### src/rtl/call_stack_pkg.sv
// Shared definitions for the return-address stack.
//   - OVF_DROP / OVF_CIRC : overflow policy encodings for the OVF_WRAP parameter
//   - op_e                : per-cycle operation decoded from {push request, rtrn}
//   - stack_depth()       : number of entries for a given pointer width
package call_stack_pkg;

  localparam bit OVF_DROP = 1'b0;
  localparam bit OVF_CIRC = 1'b1;

  typedef enum logic [1:0] {
    OP_IDLE    = 2'b00,
    OP_POP     = 2'b01,
    OP_PUSH    = 2'b10,
    OP_REPLACE = 2'b11
  } op_e;

  function automatic int unsigned stack_depth(input int unsigned aw);
    return 32'(1) << aw;
  endfunction

endpackage

### src/rtl/call_stack_ram.sv
// Stack storage: DEPTH x WIDTH, one synchronous write port, one asynchronous read port.
//   i_clk   : clock
//   i_we    : write enable
//   i_waddr : write address
//   i_wdata : write data
//   i_raddr : read address
//   o_rdata : read data (combinational)
module call_stack_ram
  import call_stack_pkg::*;
#(
  parameter int unsigned ADDR_WIDTH = 4,
  parameter int unsigned WIDTH      = 16
) (
  input  logic                  i_clk,
  input  logic                  i_we,
  input  logic [ADDR_WIDTH-1:0] i_waddr,
  input  logic [WIDTH-1:0]      i_wdata,
  input  logic [ADDR_WIDTH-1:0] i_raddr,
  output logic [WIDTH-1:0]      o_rdata
);

  localparam int unsigned DEPTH = stack_depth(ADDR_WIDTH);

  logic [WIDTH-1:0] r_mem [DEPTH];

  // Contents are never reset; only the pointer/depth define validity.
  always_ff @(posedge i_clk) begin
    if (i_we) r_mem[i_waddr] <= i_wdata;
  end

  assign o_rdata = r_mem[i_raddr];

endmodule

### src/rtl/call_stack.sv
// Return-address stack for the fetch path.
// A call pushes i_PC; a return pops and presents PC+RET_OFFSET on o_stack.
// Call and return together replace the top entry (tail call).
// Optional feature macro: CALL_STACK_IRQ_EN (adds i_irq / o_in_irq, tagged entries).
//   i_clk, i_rst : clock, synchronous active-high reset
//   i_PC         : PC of the calling instruction
//   i_call       : push request
//   i_rtrn       : pop request
//   i_irq        : push as interrupt frame (CALL_STACK_IRQ_EN only)
//   o_stack      : registered return address
//   o_depth      : occupied entries 0..DEPTH
//   o_empty      : depth == 0
//   o_full       : depth == DEPTH
//   o_ovf, o_udf : sticky overflow / underflow
//   o_in_irq     : tagged frame present (CALL_STACK_IRQ_EN only)
module call_stack
  import call_stack_pkg::*;
#(
  parameter int unsigned ADDR_WIDTH = 4,
  parameter int unsigned DATA_WIDTH = 16,
  parameter int unsigned RET_OFFSET = 1,
  parameter bit          OVF_WRAP   = OVF_DROP
) (
  input  logic                  i_clk,
  input  logic                  i_rst,
  input  logic [DATA_WIDTH-1:0] i_PC,
  input  logic                  i_call,
  input  logic                  i_rtrn,
`ifdef CALL_STACK_IRQ_EN
  input  logic                  i_irq,
  output logic                  o_in_irq,
`endif
  output logic [DATA_WIDTH-1:0] o_stack,
  output logic [ADDR_WIDTH:0]   o_depth,
  output logic                  o_empty,
  output logic                  o_full,
  output logic                  o_ovf,
  output logic                  o_udf
);

  localparam int unsigned DEPTH   = stack_depth(ADDR_WIDTH);
  localparam int unsigned CW      = ADDR_WIDTH + 1;
  localparam logic [CW-1:0] DEPTH_C = CW'(DEPTH);
  localparam bit          WRAP_EN = (OVF_WRAP == OVF_CIRC);

`ifdef CALL_STACK_IRQ_EN
  typedef struct packed {
    logic                  tag;
    logic [DATA_WIDTH-1:0] pc;
  } entry_t;
`else
  typedef struct packed {
    logic [DATA_WIDTH-1:0] pc;
  } entry_t;
`endif

  localparam int unsigned EW = $bits(entry_t);

  logic [ADDR_WIDTH-1:0] r_sp;
  logic [CW-1:0]         r_depth;
  logic [DATA_WIDTH-1:0] r_stack;
  logic                  r_ovf;
  logic                  r_udf;

  logic                  w_full;
  logic                  w_empty;
  logic                  w_push_req;
  op_e                   w_op;
  entry_t                w_new;
  entry_t                w_rd;
  logic [EW-1:0]         w_rdata;
  logic                  w_we;
  logic [ADDR_WIDTH-1:0] w_waddr;
  logic [ADDR_WIDTH-1:0] w_raddr;
  logic [DATA_WIDTH-1:0] w_ret;
  logic [ADDR_WIDTH-1:0] w_sp_inc;
  logic [ADDR_WIDTH-1:0] w_sp_dec;

  assign w_full   = (r_depth == DEPTH_C);
  assign w_empty  = (r_depth == '0);
  assign w_sp_inc = r_sp + ADDR_WIDTH'(1);
  assign w_sp_dec = r_sp - ADDR_WIDTH'(1);

`ifdef CALL_STACK_IRQ_EN
  // Interrupt takes priority over call; both are push requests.
  assign w_push_req = i_call | i_irq;
  assign w_new.tag  = i_irq;
  assign w_new.pc   = i_PC;
  // Interrupt frames resume the interrupted instruction itself.
  assign w_ret = w_rd.tag ? w_rd.pc : w_rd.pc + DATA_WIDTH'(RET_OFFSET);
`else
  assign w_push_req = i_call;
  assign w_new.pc   = i_PC;
  assign w_ret      = w_rd.pc + DATA_WIDTH'(RET_OFFSET);
`endif

  assign w_op = op_e'({w_push_req, i_rtrn});
  assign w_rd = w_rdata;

  // Memory port control: which slot is written and which is read this cycle.
  always_comb begin
    w_we    = 1'b0;
    w_waddr = r_sp;
    w_raddr = w_sp_dec;
    case (w_op)
      OP_PUSH: begin
        w_we = !w_full || WRAP_EN;
        // On a wrapping push the slot at sp holds the oldest entry being lost.
        if (w_full && WRAP_EN) w_raddr = r_sp;
      end
      OP_REPLACE: begin
        w_we = 1'b1;
        if (!w_empty) w_waddr = w_sp_dec;
      end
      default: ;
    endcase
    if (i_rst) w_we = 1'b0;
  end

  call_stack_ram #(
    .ADDR_WIDTH (ADDR_WIDTH),
    .WIDTH      (EW)
  ) u_ram (
    .i_clk   (i_clk),
    .i_we    (w_we),
    .i_waddr (w_waddr),
    .i_wdata (w_new),
    .i_raddr (w_raddr),
    .o_rdata (w_rdata)
  );

  // Pointer, depth, return register and sticky flags.
  always_ff @(posedge i_clk) begin
    if (i_rst) begin
      r_sp    <= '0;
      r_depth <= '0;
      r_stack <= '0;
      r_ovf   <= 1'b0;
      r_udf   <= 1'b0;
    end else begin
      case (w_op)
        OP_PUSH: begin
          if (w_full) begin
            r_ovf <= 1'b1;
            if (WRAP_EN) r_sp <= w_sp_inc;
          end else begin
            r_sp    <= w_sp_inc;
            r_depth <= r_depth + CW'(1);
          end
        end
        OP_POP: begin
          if (w_empty) begin
            r_udf <= 1'b1;
          end else begin
            r_stack <= w_ret;
            r_sp    <= w_sp_dec;
            r_depth <= r_depth - CW'(1);
          end
        end
        OP_REPLACE: begin
          if (w_empty) begin
            // Nothing to return to: flag it and fall back to a plain push.
            r_udf   <= 1'b1;
            r_sp    <= w_sp_inc;
            r_depth <= r_depth + CW'(1);
          end else begin
            r_stack <= w_ret;
          end
        end
        default: ;
      endcase
    end
  end

`ifdef CALL_STACK_IRQ_EN
  logic [CW-1:0] r_irq_cnt;
  logic          w_irq_inc;
  logic          w_irq_dec;
  logic          w_removes;

  // An entry leaves the stack on a pop, on replace, or when a wrapping push overwrites it.
  always_comb begin
    w_removes = 1'b0;
    case (w_op)
      OP_POP:     w_removes = !w_empty;
      OP_REPLACE: w_removes = !w_empty;
      OP_PUSH:    w_removes = w_full && WRAP_EN;
      default:    w_removes = 1'b0;
    endcase
  end

  assign w_irq_inc = w_we && w_new.tag;
  assign w_irq_dec = w_removes && w_rd.tag;

  always_ff @(posedge i_clk) begin
    if (i_rst) r_irq_cnt <= '0;
    else       r_irq_cnt <= r_irq_cnt + CW'(w_irq_inc) - CW'(w_irq_dec);
  end

  assign o_in_irq = (r_irq_cnt != '0);
`endif

  assign o_stack = r_stack;
  assign o_depth = r_depth;
  assign o_empty = w_empty;
  assign o_full  = w_full;
  assign o_ovf   = r_ovf;
  assign o_udf   = r_udf;

endmodule

### config.mk
export PLATFORM = ihp-sg13g2
export DESIGN_NAME = call_stack
export DESIGN_NICKNAME = d
export VERILOG_FILES = /design/src/rtl/call_stack_pkg.sv /design/src/rtl/call_stack_ram.sv /design/src/rtl/call_stack.sv
export SDC_FILE = /design/constraint.sdc
export NUM_CORES = 1
export LEC_CHECK = 0
export BUFFER_PORTS_ARGS = -buffer_cell sg13g2_buf_4
export CAP_MARGIN = 20
export CELL_PAD_IN_SITES_DETAIL_PLACEMENT = 1
export CELL_PAD_IN_SITES_GLOBAL_PLACEMENT = 2
export CORE_ASPECT_RATIO = 1.75
export CORE_MARGIN = 20
export CORE_UTILIZATION = 46
export DETAILED_ROUTE_END_ITERATION = 8
export PLACE_DENSITY_LB_ADDON = 0.08
export SLEW_MARGIN = 20
export SYNTH_ARGS = -nofsm -noshare
export SYNTH_HDL_FRONTEND = slang
export SYNTH_SLANG_ARGS = --single-unit
### constraint.sdc
create_clock -name i_clk -period 2.05 [get_ports i_clk]
set_input_delay 0 -clock i_clk [delete_from_list [all_inputs] [get_ports i_clk]]
set_output_delay 0 -clock i_clk [all_outputs]
set_load 0.05 [all_outputs]
# After elaboration in Yosys (flattened, before gate mapping)
# Memory sizes are Yosys's and may differ from the RTL's.
# Cells that the tools add are included.
# word_totals
register_bits	27
mem_bits_rw	256
inputBits	20
memories	1
# memory_table
name	words	word_bits	read_ports	rd_ports_with_merged_regs	wr	line	rtl
u_ram.r_mem	16	16	1	0	1	call_stack_ram.sv:24	logic [WIDTH-1:0] r_mem [DEPTH];
# op_classes
n_addsub	5
n_eq_ne	7
n_mux	13
bitwise	1
reduce_logical	9
# ops
op	count
$add 16x1->16 const B	1
$mux 4	4
$mux 5	3
$pmux 5 s3	1
$pmux 4 s3	1
$ne 2x2->1 const B	3
$reduce_and 2->1	3
$add 5x1->5 const B	1
$eq 5x5->1 const B	1
$logic_not 5->1	1
$sub 5x1->5 const B	1
$add 4x1->4 const B	1
$eq 2x2->1 const B	2
$reduce_and 4->1	1
$sub 4x1->4 const B	1
$mux 1	3
$reduce_and 3->1	1
$reduce_bool 3->1	1
$eq 2x1->1 const B	1
$pmux 1 s2	1
$reduce_or 2->1	1
$logic_not 1->1	1
$not 1->1	1

# Depth between registers and ports, before layout
# Gate-level depths: netlist of run 1.
# depth
ltp_word	6
ltp_mapped	14
mapped_depth_nobuf	9

# Modules after synthesis
# A second synthesis of run 1 with hierarchy kept.
# hier_totals
cells_unflattened	933
hier_area_um2	24727.1
# by_module_without_submodules
mod	n_inst	cells_each	area_each_um2	seq_area_each_um2
call_stack_ram	1	740	21757.1	12541.1
call_stack	1	193	2970.1	1322.7

# Worst setup path before layout of run 1
# OpenSTA, ideal clock, no wires.
# synth_path
path_kind	register -> register
startpoint	register r_depth[0] (netlist: o_depth[0])
endpoint	memory u_ram.r_mem[2][10]
setup_time_ns	0.122
t_arrival_ns	1.882
required_ns	1.928
setup_slack_ns	0.046
stages_incl_launch_ff	15
n_path_buf	5
path_cell_list	dfrbpq_1 > buf_8 > nor4_2 > nor2b_2 > nor2b_1 > buf_4 > nand2_2 > o21ai_1 > nor2b_1 > and2_1 > buf_2 > nand2b_1 > buf_4 > buf_4 > mux2_1
# synth_rtl
element	line	rtl
start: declaration	call_stack.sv:60	logic [CW-1:0] r_depth;
start signal: assignment	call_stack.sv:148	r_depth <= r_depth + CW'(1);
start signal: assignment	call_stack.sv:157	r_depth <= r_depth - CW'(1);
start signal: assignment	call_stack.sv:165	r_depth <= r_depth + CW'(1);
$logic_not 5->1	call_stack.sv:80	assign w_empty = (r_depth == '0);
named net o_empty	call_stack.sv:35	output logic o_empty,
$mux 4	-	
$mux 4	call_stack.sv:105	case (w_op)
end: declaration	call_stack_ram.sv:24	
# The timed path passes the listed nets, and every way through them passes these cells.

# Worst setup path in the final report of run 1
# layout_path
startpoint	register r_depth[2] (netlist: o_depth[2])
endpoint	memory u_ram.r_mem[2][15]
# layout_between
elab_chain_len	6
# layout_lines
element	line	rtl
$eq 5x5->1	call_stack.sv:79	assign w_full = (r_depth == DEPTH_C);
$logic_not 1->1	call_stack.sv:107	w_we = !w_full || WRAP_EN;
$pmux 1 s2	call_stack.sv:105	
$mux 1	call_stack.sv:117	if (i_rst) w_we = 1'b0;
$mux 1	call_stack_ram.sv:28	if (i_we) r_mem[i_waddr] <= i_wdata;
$mux 1 (not written as such)	call_stack_ram.sv:28	
# Parallel ways exist; a longest one is shown, timed or not.

==> results.yml, run 1 <==
clock_network:
  cts_max_path_buffers: 3
  cts_tree: "built"
  cts-root-buf: "buf_16"
  clk_latency_ns: 0.27
  numCtsBuffers: 45
  clock_sinks: 283
  clk_pin_slew_worst_paths_ns: 0.02
  h-tree-depth: 3
power_and_ir_drop:
  power_mw: 24.1
  power_leakage_nw: 1500
  vdd_drop_max_v: 0.0104
  powerDensity_mw_per_mm2: 761
timing:
  period_share_pct: 96.7
  hold_viol: 0
  hold_ws_ns: 0.0895
  setup_violations: 0
  drv_fanout: 0
  worstMarginPinSlew_ns: 0.325
  slew_headroom_pct: 87.0
  slew_viol_final: 0
  fmax_mhz: 504
  skew_ns: 0.00470
  final.min_clock_period_ns: 1.98
  rsz0062_at_grt: "true"
worst_setup_path:
  critPathSlowestCell: "nand2b_1"
  cp_common_cell: "nor2b_1"
  path_max_fanout: 6
  critPathRequiredTime_ns: 2.20
  crit_chain: "nor4_2, nor2b_2, nor2b_1, nand2_2, o21ai_1, nor2b_1, and2_1, nand2b_1, buf_2, mux2_1"
  cp.buffers_inverters: 1
  max_stage_delay_ns: 0.28
  worst_setup_path_start_kind: "flip-flop"
  crit_type: "flip-flop to flip-flop"
  setup.worst_path.end_class: "flip-flop"
  crit_family: "simple AND/OR/NAND/NOR gates"
  critPathArrivalTime_ns: 2.13
detailed_routing:
  routed_wl_mm: 57.7
  ant_nets: 0
  avgViaCountPerCell: 6.03
  dr.pass1.iters: 4
  drc: 0
  wire_per_inst_microns: 35.3
  drt-initial-drc-count: 516
  num_vias: 9872
yosys:
  synth_area_per_cell_sq_um: 22.1
  synth_area_sq_mm: 0.0255
  synth_seq_cells: 283
  synth_top_area_share_pct: 54.4
  synth_top_area_cell: "dfrbpq_1"
  synth_cell_type_count: 35
  syn_inst: 1152
  ys.flop_type: "dfrbpq_1"
  yosysWarningCount: 1
  synth_area_leaders: "dfrbpq_1 54%, mux2_1 21%, mux4_1 3.4%, o21ai_1 2.5%, buf_4 2.3%"
  ys_seq_area_share_pct: 54.4
finish:
  final_area_sq_mm: 0.0317
  fillers: 3239
  diodes: 0
  drive_gt1_share_pct: 13.8
  fin_nets: 1653
  area_growth_syn_to_layout_pct: 24.3
floorplanning:
  die_w_microns: 218
  die_area_sq_mm: 0.0766
  start_util_pct: 46.9
  pin_count: 45
  rows: 81
  nWellTaps: 0
  core_area_sq_mm: 0.0544
  chipHeight_microns: 352
place:
  post_dp_cell_area_sq_mm: 0.0287
  place.gp.congestion: 0.483
  hpwl_mm: 44.2
  portBuffers: 44
global_route:
  grt_overflow: 0
  antenna_found_initial: 0
  grt_pass1_vias: 10500
  grtUsageTotal_pct: 10.0
  grt_max_degree: 9
  grt_pass1_wl_mm: 84.9
hold_path:
  worst_hold_path_type: "input pin to flip-flop"
job:
  max-cap-violations: 0
run_status:
  status: "finished clean"
==> kinds of logic after synthesis <==
kind of cell | share of synthesized area, %
AND/OR/NAND/NOR | 7.81
flip-flops | 54.4
buffers and inverters | 5.47
XOR/XNOR | 1.08
AO/OA/AOI/OAI | 6.83
multiplexers | 24.4
other | 0.0285
==> area by class of cell <==
class / count / area (sq um) / area share, %
tie: 283 / 2050 / 6.48
clock buffer: 50 / 2270 / 7.15
multi-input combinational: 732 / 10300 / 32.5
timing repair buffer: 273 / 3120 / 9.85
inverter: 15 / 81.6 / 0.257
sequential: 283 / 13900 / 43.7
==> tightest hold or removal path, stage by stage <==
cell and delay [ns]:
buf_4 0.06, buf_1 0.13, mux2_1 0.13
==> flip-flops by register name (all words and copies together), names as in the netlist <==
| signal | count |
|---|---|
| o_stack | 16 |
| o_ovf | 1 |
| o_udf | 1 |
| o_depth | 5 |
| r_sp | 4 |
| u_ram.r_mem | 256 |
==> through the flow <==
step,utilization (%),setup slack [ns],TNS (ns),instances
floorplan,-,0.0458,0,1434
global placement,52.9,-0.0666,-0.535,1559
detailed placement,52.9,-0.0633,-0.723,1559
CTS,57.5,0.00350,0,1625
global route,58.3,-0.0982,-2.13,1636
finish,58.3,0.0666,0,1636
==> report_power, final <==
| group | total (mW) | switching, mW | internal (mW) |
|---|---|---|---|
| combinational | 7.72 | 3.81 | 3.90 |
| sequential | 11.1 | 0.749 | 10.4 |
| clock | 5.28 | 1.74 | 3.55 |
==> per-layer routing <==
layer / wire length (microns) / vias up / global-route usage (%) / part of all wire, %
Metal3: 21800 / 145 / 13.4 / 38
Metal2: 34100 / 4710 / 28.0 / 59
Metal5: 0 / - / 0 / 0
Metal4: 1780 / 0 / 0.508 / 3.1
Metal1: - / 5017 / - / -
==> cells in the final DEF (no fill, tap or decap), types with 30 or more instances in the layout <==
cell | netlist | routed
mux2_1 | 295 | 295
tiehi | 1 | 283
dfrbpq_1 | 283 | 281
buf_1 | 49 | 114
buf_4 | 40 | 73
o21ai_1 | 70 | 70
buf_16 | 0 | 50
nor2_1 | 49 | 48
buf_2 | 26 | 47
nand2_1 | 50 | 46
a21oi_1 | 41 | 35
a22oi_1 | 30 | 30
==> final timing paths <==
check | from | end | slack (ns) | cells past startpoint
hold reg to reg | o_ovf$_SDFFE_PP0P_ | o_ovf$_SDFFE_PP0P_ | 0.29 | 2
setup / recovery | o_depth[2]$_SDFFE_PP0P_ | u_ram.r_mem[2][15]$_DFFE_PP_ | 0.07 | 10
hold / removal | i_PC[12] | u_ram.r_mem[10][12]$_DFFE_PP_ | 0.09 | 3
setup reg to reg | o_depth[2]$_SDFFE_PP0P_ | u_ram.r_mem[2][15]$_DFFE_PP_ | 0.07 | 10
==> Yosys cell counts, drive strengths merged (14+ instances only) <==
cell    number
a21o        14
a21oi       41
a221oi      16
a22oi       30
and2        20
buf        121
dfrbpq     283
inv         15
mux2       295
mux4        23
nand2       51
nand2b      28
nand3       20
nor2        49
nor2b       17
nor3        15
o21ai       70
xnor2       15
==> timing repair <==
item | in CTS | in global routing
pin swaps | 0 | 14
setup buffers | 1 | 11
resized for setup | 9 | 68
endpoints found under the hold margin | 43 | 0
setup endpoints to repair | 42 | 139
hold buffers | 15 | 0
(Power assumes the default switching activity.)
==> inputs of run 2 (changes only) <==
--- a/config.mk
+++ b/config.mk
@@ -5,13 +5,14 @@
 export SDC_FILE = /design/constraint.sdc
 export NUM_CORES = 1
 export LEC_CHECK = 0
+export ABC_AREA = 1
 export BUFFER_PORTS_ARGS = -buffer_cell sg13g2_buf_4
 export CAP_MARGIN = 20
 export CELL_PAD_IN_SITES_DETAIL_PLACEMENT = 1
 export CELL_PAD_IN_SITES_GLOBAL_PLACEMENT = 2
 export CORE_ASPECT_RATIO = 1.75
 export CORE_MARGIN = 20
-export CORE_UTILIZATION = 46
+export CORE_UTILIZATION = 41
 export DETAILED_ROUTE_END_ITERATION = 8
 export PLACE_DENSITY_LB_ADDON = 0.08
 export SLEW_MARGIN = 20
==> run 2 against run 1 <==
Effect of this change:
- the flow now finishes with violations (setup timing)
- wire length up 13%
- flip-flop and latch count is the same
- worst hold slack lost 0.051 ns
- sequential share of layout area down 0.13 points
- largest power group unchanged
- die area grew 5.6%
- setup slack got worse by 0.17 ns
- critical path depth grew 10
- synthesized cell count grew 32%
- clock power hardly changed
- count of clock-buffer cells in the layout did not move
==> results.yml, run 2 <==
run_status:
  status: "finished, violations left"
  violations: "setup timing"
timing:
  fin_setup_tns_ns: -0.390
  period_share_pct: 105
  worstMarginPinSlew_ns: 0.349
  setup_violations: 6
  drv_fanout: 0
  fmax_mhz: 465
  rsz0062_at_grt: "true"
  hold_viol: 0
  setup_ws_ns: -0.103
  final.min_clock_period_ns: 2.15
  slew_viol_final: 0
  slew_headroom_pct: 86.1
  skew_ns: 0.00767
detailed_routing:
  drc: 0
  dr.pass1.iters: 5
  routed-wl-metal3_mm: 24.2
  num_vias: 12400
  wire_per_inst_microns: 31.3
  drt-initial-drc-count: 622
  avgViaCountPerCell: 5.95
  wl_metal2_mm: 38.6
  route.metal4.wl_mm: 2.45
  routed_wl_mm: 65.3
  ant_nets: 0
finish:
  final_util_pct: 54.6
  largest_register_ffs: 256
  fin_nets: 2106
  area_growth_syn_to_layout_pct: 31.3
  fillers: 3925
  layout.cells.non_filler: 2089
  diodes: 0
  drive_gt1_share_pct: 13.0
  final_cell_mix: "391 x nand2_1, 332 x o21ai_1, 283 x tiehi"
  final_common_cell: "nand2_1"
  top_register: "u_ram.r_mem"
yosys:
  synth_compound_area_share_pct: 17.1
  ys.flop_type: "dfrbpq_1"
  synthSimpleGateAreaFrac_pct: 19.4
  synth_area_sq_mm: 0.0242
  synth_seq_cells: 283
  ys_seq_area_share_pct: 57.2
  yosysWarningCount: 1
  synth_comb_area_leader: "simple AND/OR/NAND/NOR gates"
  synth_cell_type_count: 29
  synth_common_cells: "413 x nand2_1, 332 x o21ai_1, 283 x dfrbpq_1, 110 x buf_1, 64 x a22oi_1"
  synthXorXnorAreaFrac_pct: 1.02
  synth_area_leaders: "dfrbpq_1 57%, o21ai_1 12%, nand2_1 12%, buf_1 3.3%, a22oi_1 2.9%"
  synth_top_area_share_pct: 57.2
  synth_most_common_cell: "nand2_1"
  synthMuxAreaShare_pct: 0
  syn_inst: 1520
  synth_top_area_cell: "dfrbpq_1"
  synth_area_per_cell_sq_um: 15.9
place:
  dp_cells: 2006
  portBuffers: 44
  place.gp.congestion: 0.490
  hpwl_mm: 50.8
worst_setup_path:
  r2r_slack_ns: -0.10
  crit_chain: "nor2_2, nand2_2, xnor2_1, buf_2, inv_4, buf_8, nand3_1, nand2_2, nand2_2, nor3_2, nand4_1, buf_4, nor3_2, nand3_1, buf_4, nor4_2, buf_1, nand3_1, nor2b_1, nor2b_1"
  r2r-start: "r_sp[1]$_SDFFE_PP0P_"
  crit_family: "simple AND/OR/NAND/NOR gates"
  worst_setup_path_start_kind: "flip-flop"
  crit_path_end: "o_stack[15]$_SDFFE_PP0P_"
  crit_type: "flip-flop to flip-flop"
  timing.rr.end: "o_stack[15]$_SDFFE_PP0P_"
  path_max_fanout: 5
  setup.worst_path.end_class: "flip-flop"
  cp.buffers_inverters: 6
  critPathSlowestCell: "dfrbpq_2"
  cp.depth: 20
  max_stage_delay_ns: 0.21
  critPathArrivalTime_ns: 2.30
  critPathRequiredTime_ns: 2.20
  r2r_cells: 20
  worstSetupStartpoint: "r_sp[1]$_SDFFE_PP0P_"
global_route:
  grt_pass1_wl_mm: 96.5
  grt_max_degree: 9
  grt_pass1_vias: 12500
  antenna_found_initial: 0
  grtUsageTotal_pct: 10.6
  grt_overflow: 0
floorplanning:
  core_area_sq_mm: 0.0582
  die_area_sq_mm: 0.0809
  pin_count: 45
  rows: 84
  start_util_pct: 41.6
  die_w_microns: 224
  nWellTaps: 0
  chipHeight_microns: 362
job:
  max-cap-violations: 0
clock_network:
  cts-root-buf: "buf_16"
  clock_sinks: 283
  h-tree-depth: 3
  numCtsBuffers: 45
  clk_pin_slew_worst_paths_ns: 0.03
  clk_latency_ns: 0.27
  cts_tree: "built"
  cts_max_path_buffers: 3
power_and_ir_drop:
  powerDensity_mw_per_mm2: 682
  power_mw: 21.7
  power_leakage_nw: 1650
  vdd_drop_max_v: 0.0108
hold_path:
  worst_hold_path_type: "input pin to flip-flop"
-- run 2: cell count changes after synthesis, moves of 23 or more --
cell,previous run,this run
mux4_1,23,0
o21ai_1,70,332
buf_4,40,3
inv_1,15,55
mux2_1,295,0
nand3_1,20,57
buf_1,49,110
a22oi_1,30,64
nand2_1,50,413
-- run 2: worst min path at each step --
| stage | start | endpoint | slack, ns | cells past startpoint |
|---|---|---|---|---|
| 2_1_floorplan | i_rst | o_ovf$_SDFFE_PP0P_ | 0.06 | 1 |
| 3_3_place_gp | i_rst | o_udf$_SDFFE_PP0P_ | 0.16 | 2 |
| 3_5_place_dp | i_rst | o_udf$_SDFFE_PP0P_ | 0.16 | 2 |
| 4_1_cts | i_PC[10] | u_ram.r_mem[1][10]$_DFFE_PP_ | 0.02 | 3 |
| 5_1_grt | i_PC[10] | u_ram.r_mem[1][10]$_DFFE_PP_ | 0.02 | 3 |
| 6_report | i_PC[10] | u_ram.r_mem[12][10]$_DFFE_PP_ | 0.04 | 3 |
-- run 2: layout make-up --
type	instances	area, sq um	share of cell area (%)
timing repair buffer	359	4080	12.8
inverter	56	318	0.998
sequential	283	13900	43.6
multi-input combinational	1058	9220	29.0
clock buffer	50	2270	7.13
tie	283	2050	6.46
-- run 2: report_power, final --
group          internal, mW  switching (mW)
Sequential             10.3           0.781
Clock                  3.55            1.76
Combinational          2.21            3.05
Total                  16.1            5.59
-- run 2: cell families after synthesis --
logic type,count (synthesis)
AOI/OAI and AO/OA,444
xor gates and xnor gates,17
buffers and inverters,178
DFF,283
other,1
and+or+nand+nor,597
-- run 2: metrics by stage --
| stage | hold slack (ns) | setup slack [ns] | instance area (sq um) |
|---|---|---|---|
| after floorplan | 0.0559 | -0.0529 | 26300 |
| after global placement | 0.158 | -0.291 | 28700 |
| after detailed placement | 0.157 | -0.287 | 28700 |
| after CTS | 0.0154 | -0.0535 | 31600 |
| after global routing | 0.0247 | -0.286 | 31800 |
| final | 0.0388 | -0.103 | 31800 |
-- run 2: timing repair --
action                                  CTS  global route
endpoints found under the hold margin    31             0
pin swaps                                 8            10
setup buffers                            11            11
hold buffers                             15             0
endpoints found under the setup margin  200           230
gates resized for setup                  54            43
-- run 2: worst min-delay path, delay by kind of cell --
kind / cells / cell delay, ns
buffers and inverters: 2 / 0.18
AO/OA/AOI/OAI: 1 / 0.09
-- run 2: layer usage --
metal	part of all wire, %	vias up	track usage, %
Metal1	-	6197	-
Metal2	59	5948	30.4
Metal3	37	276	14.0
Metal4	3.7	4	0.0701
Metal5	0.055	-	0
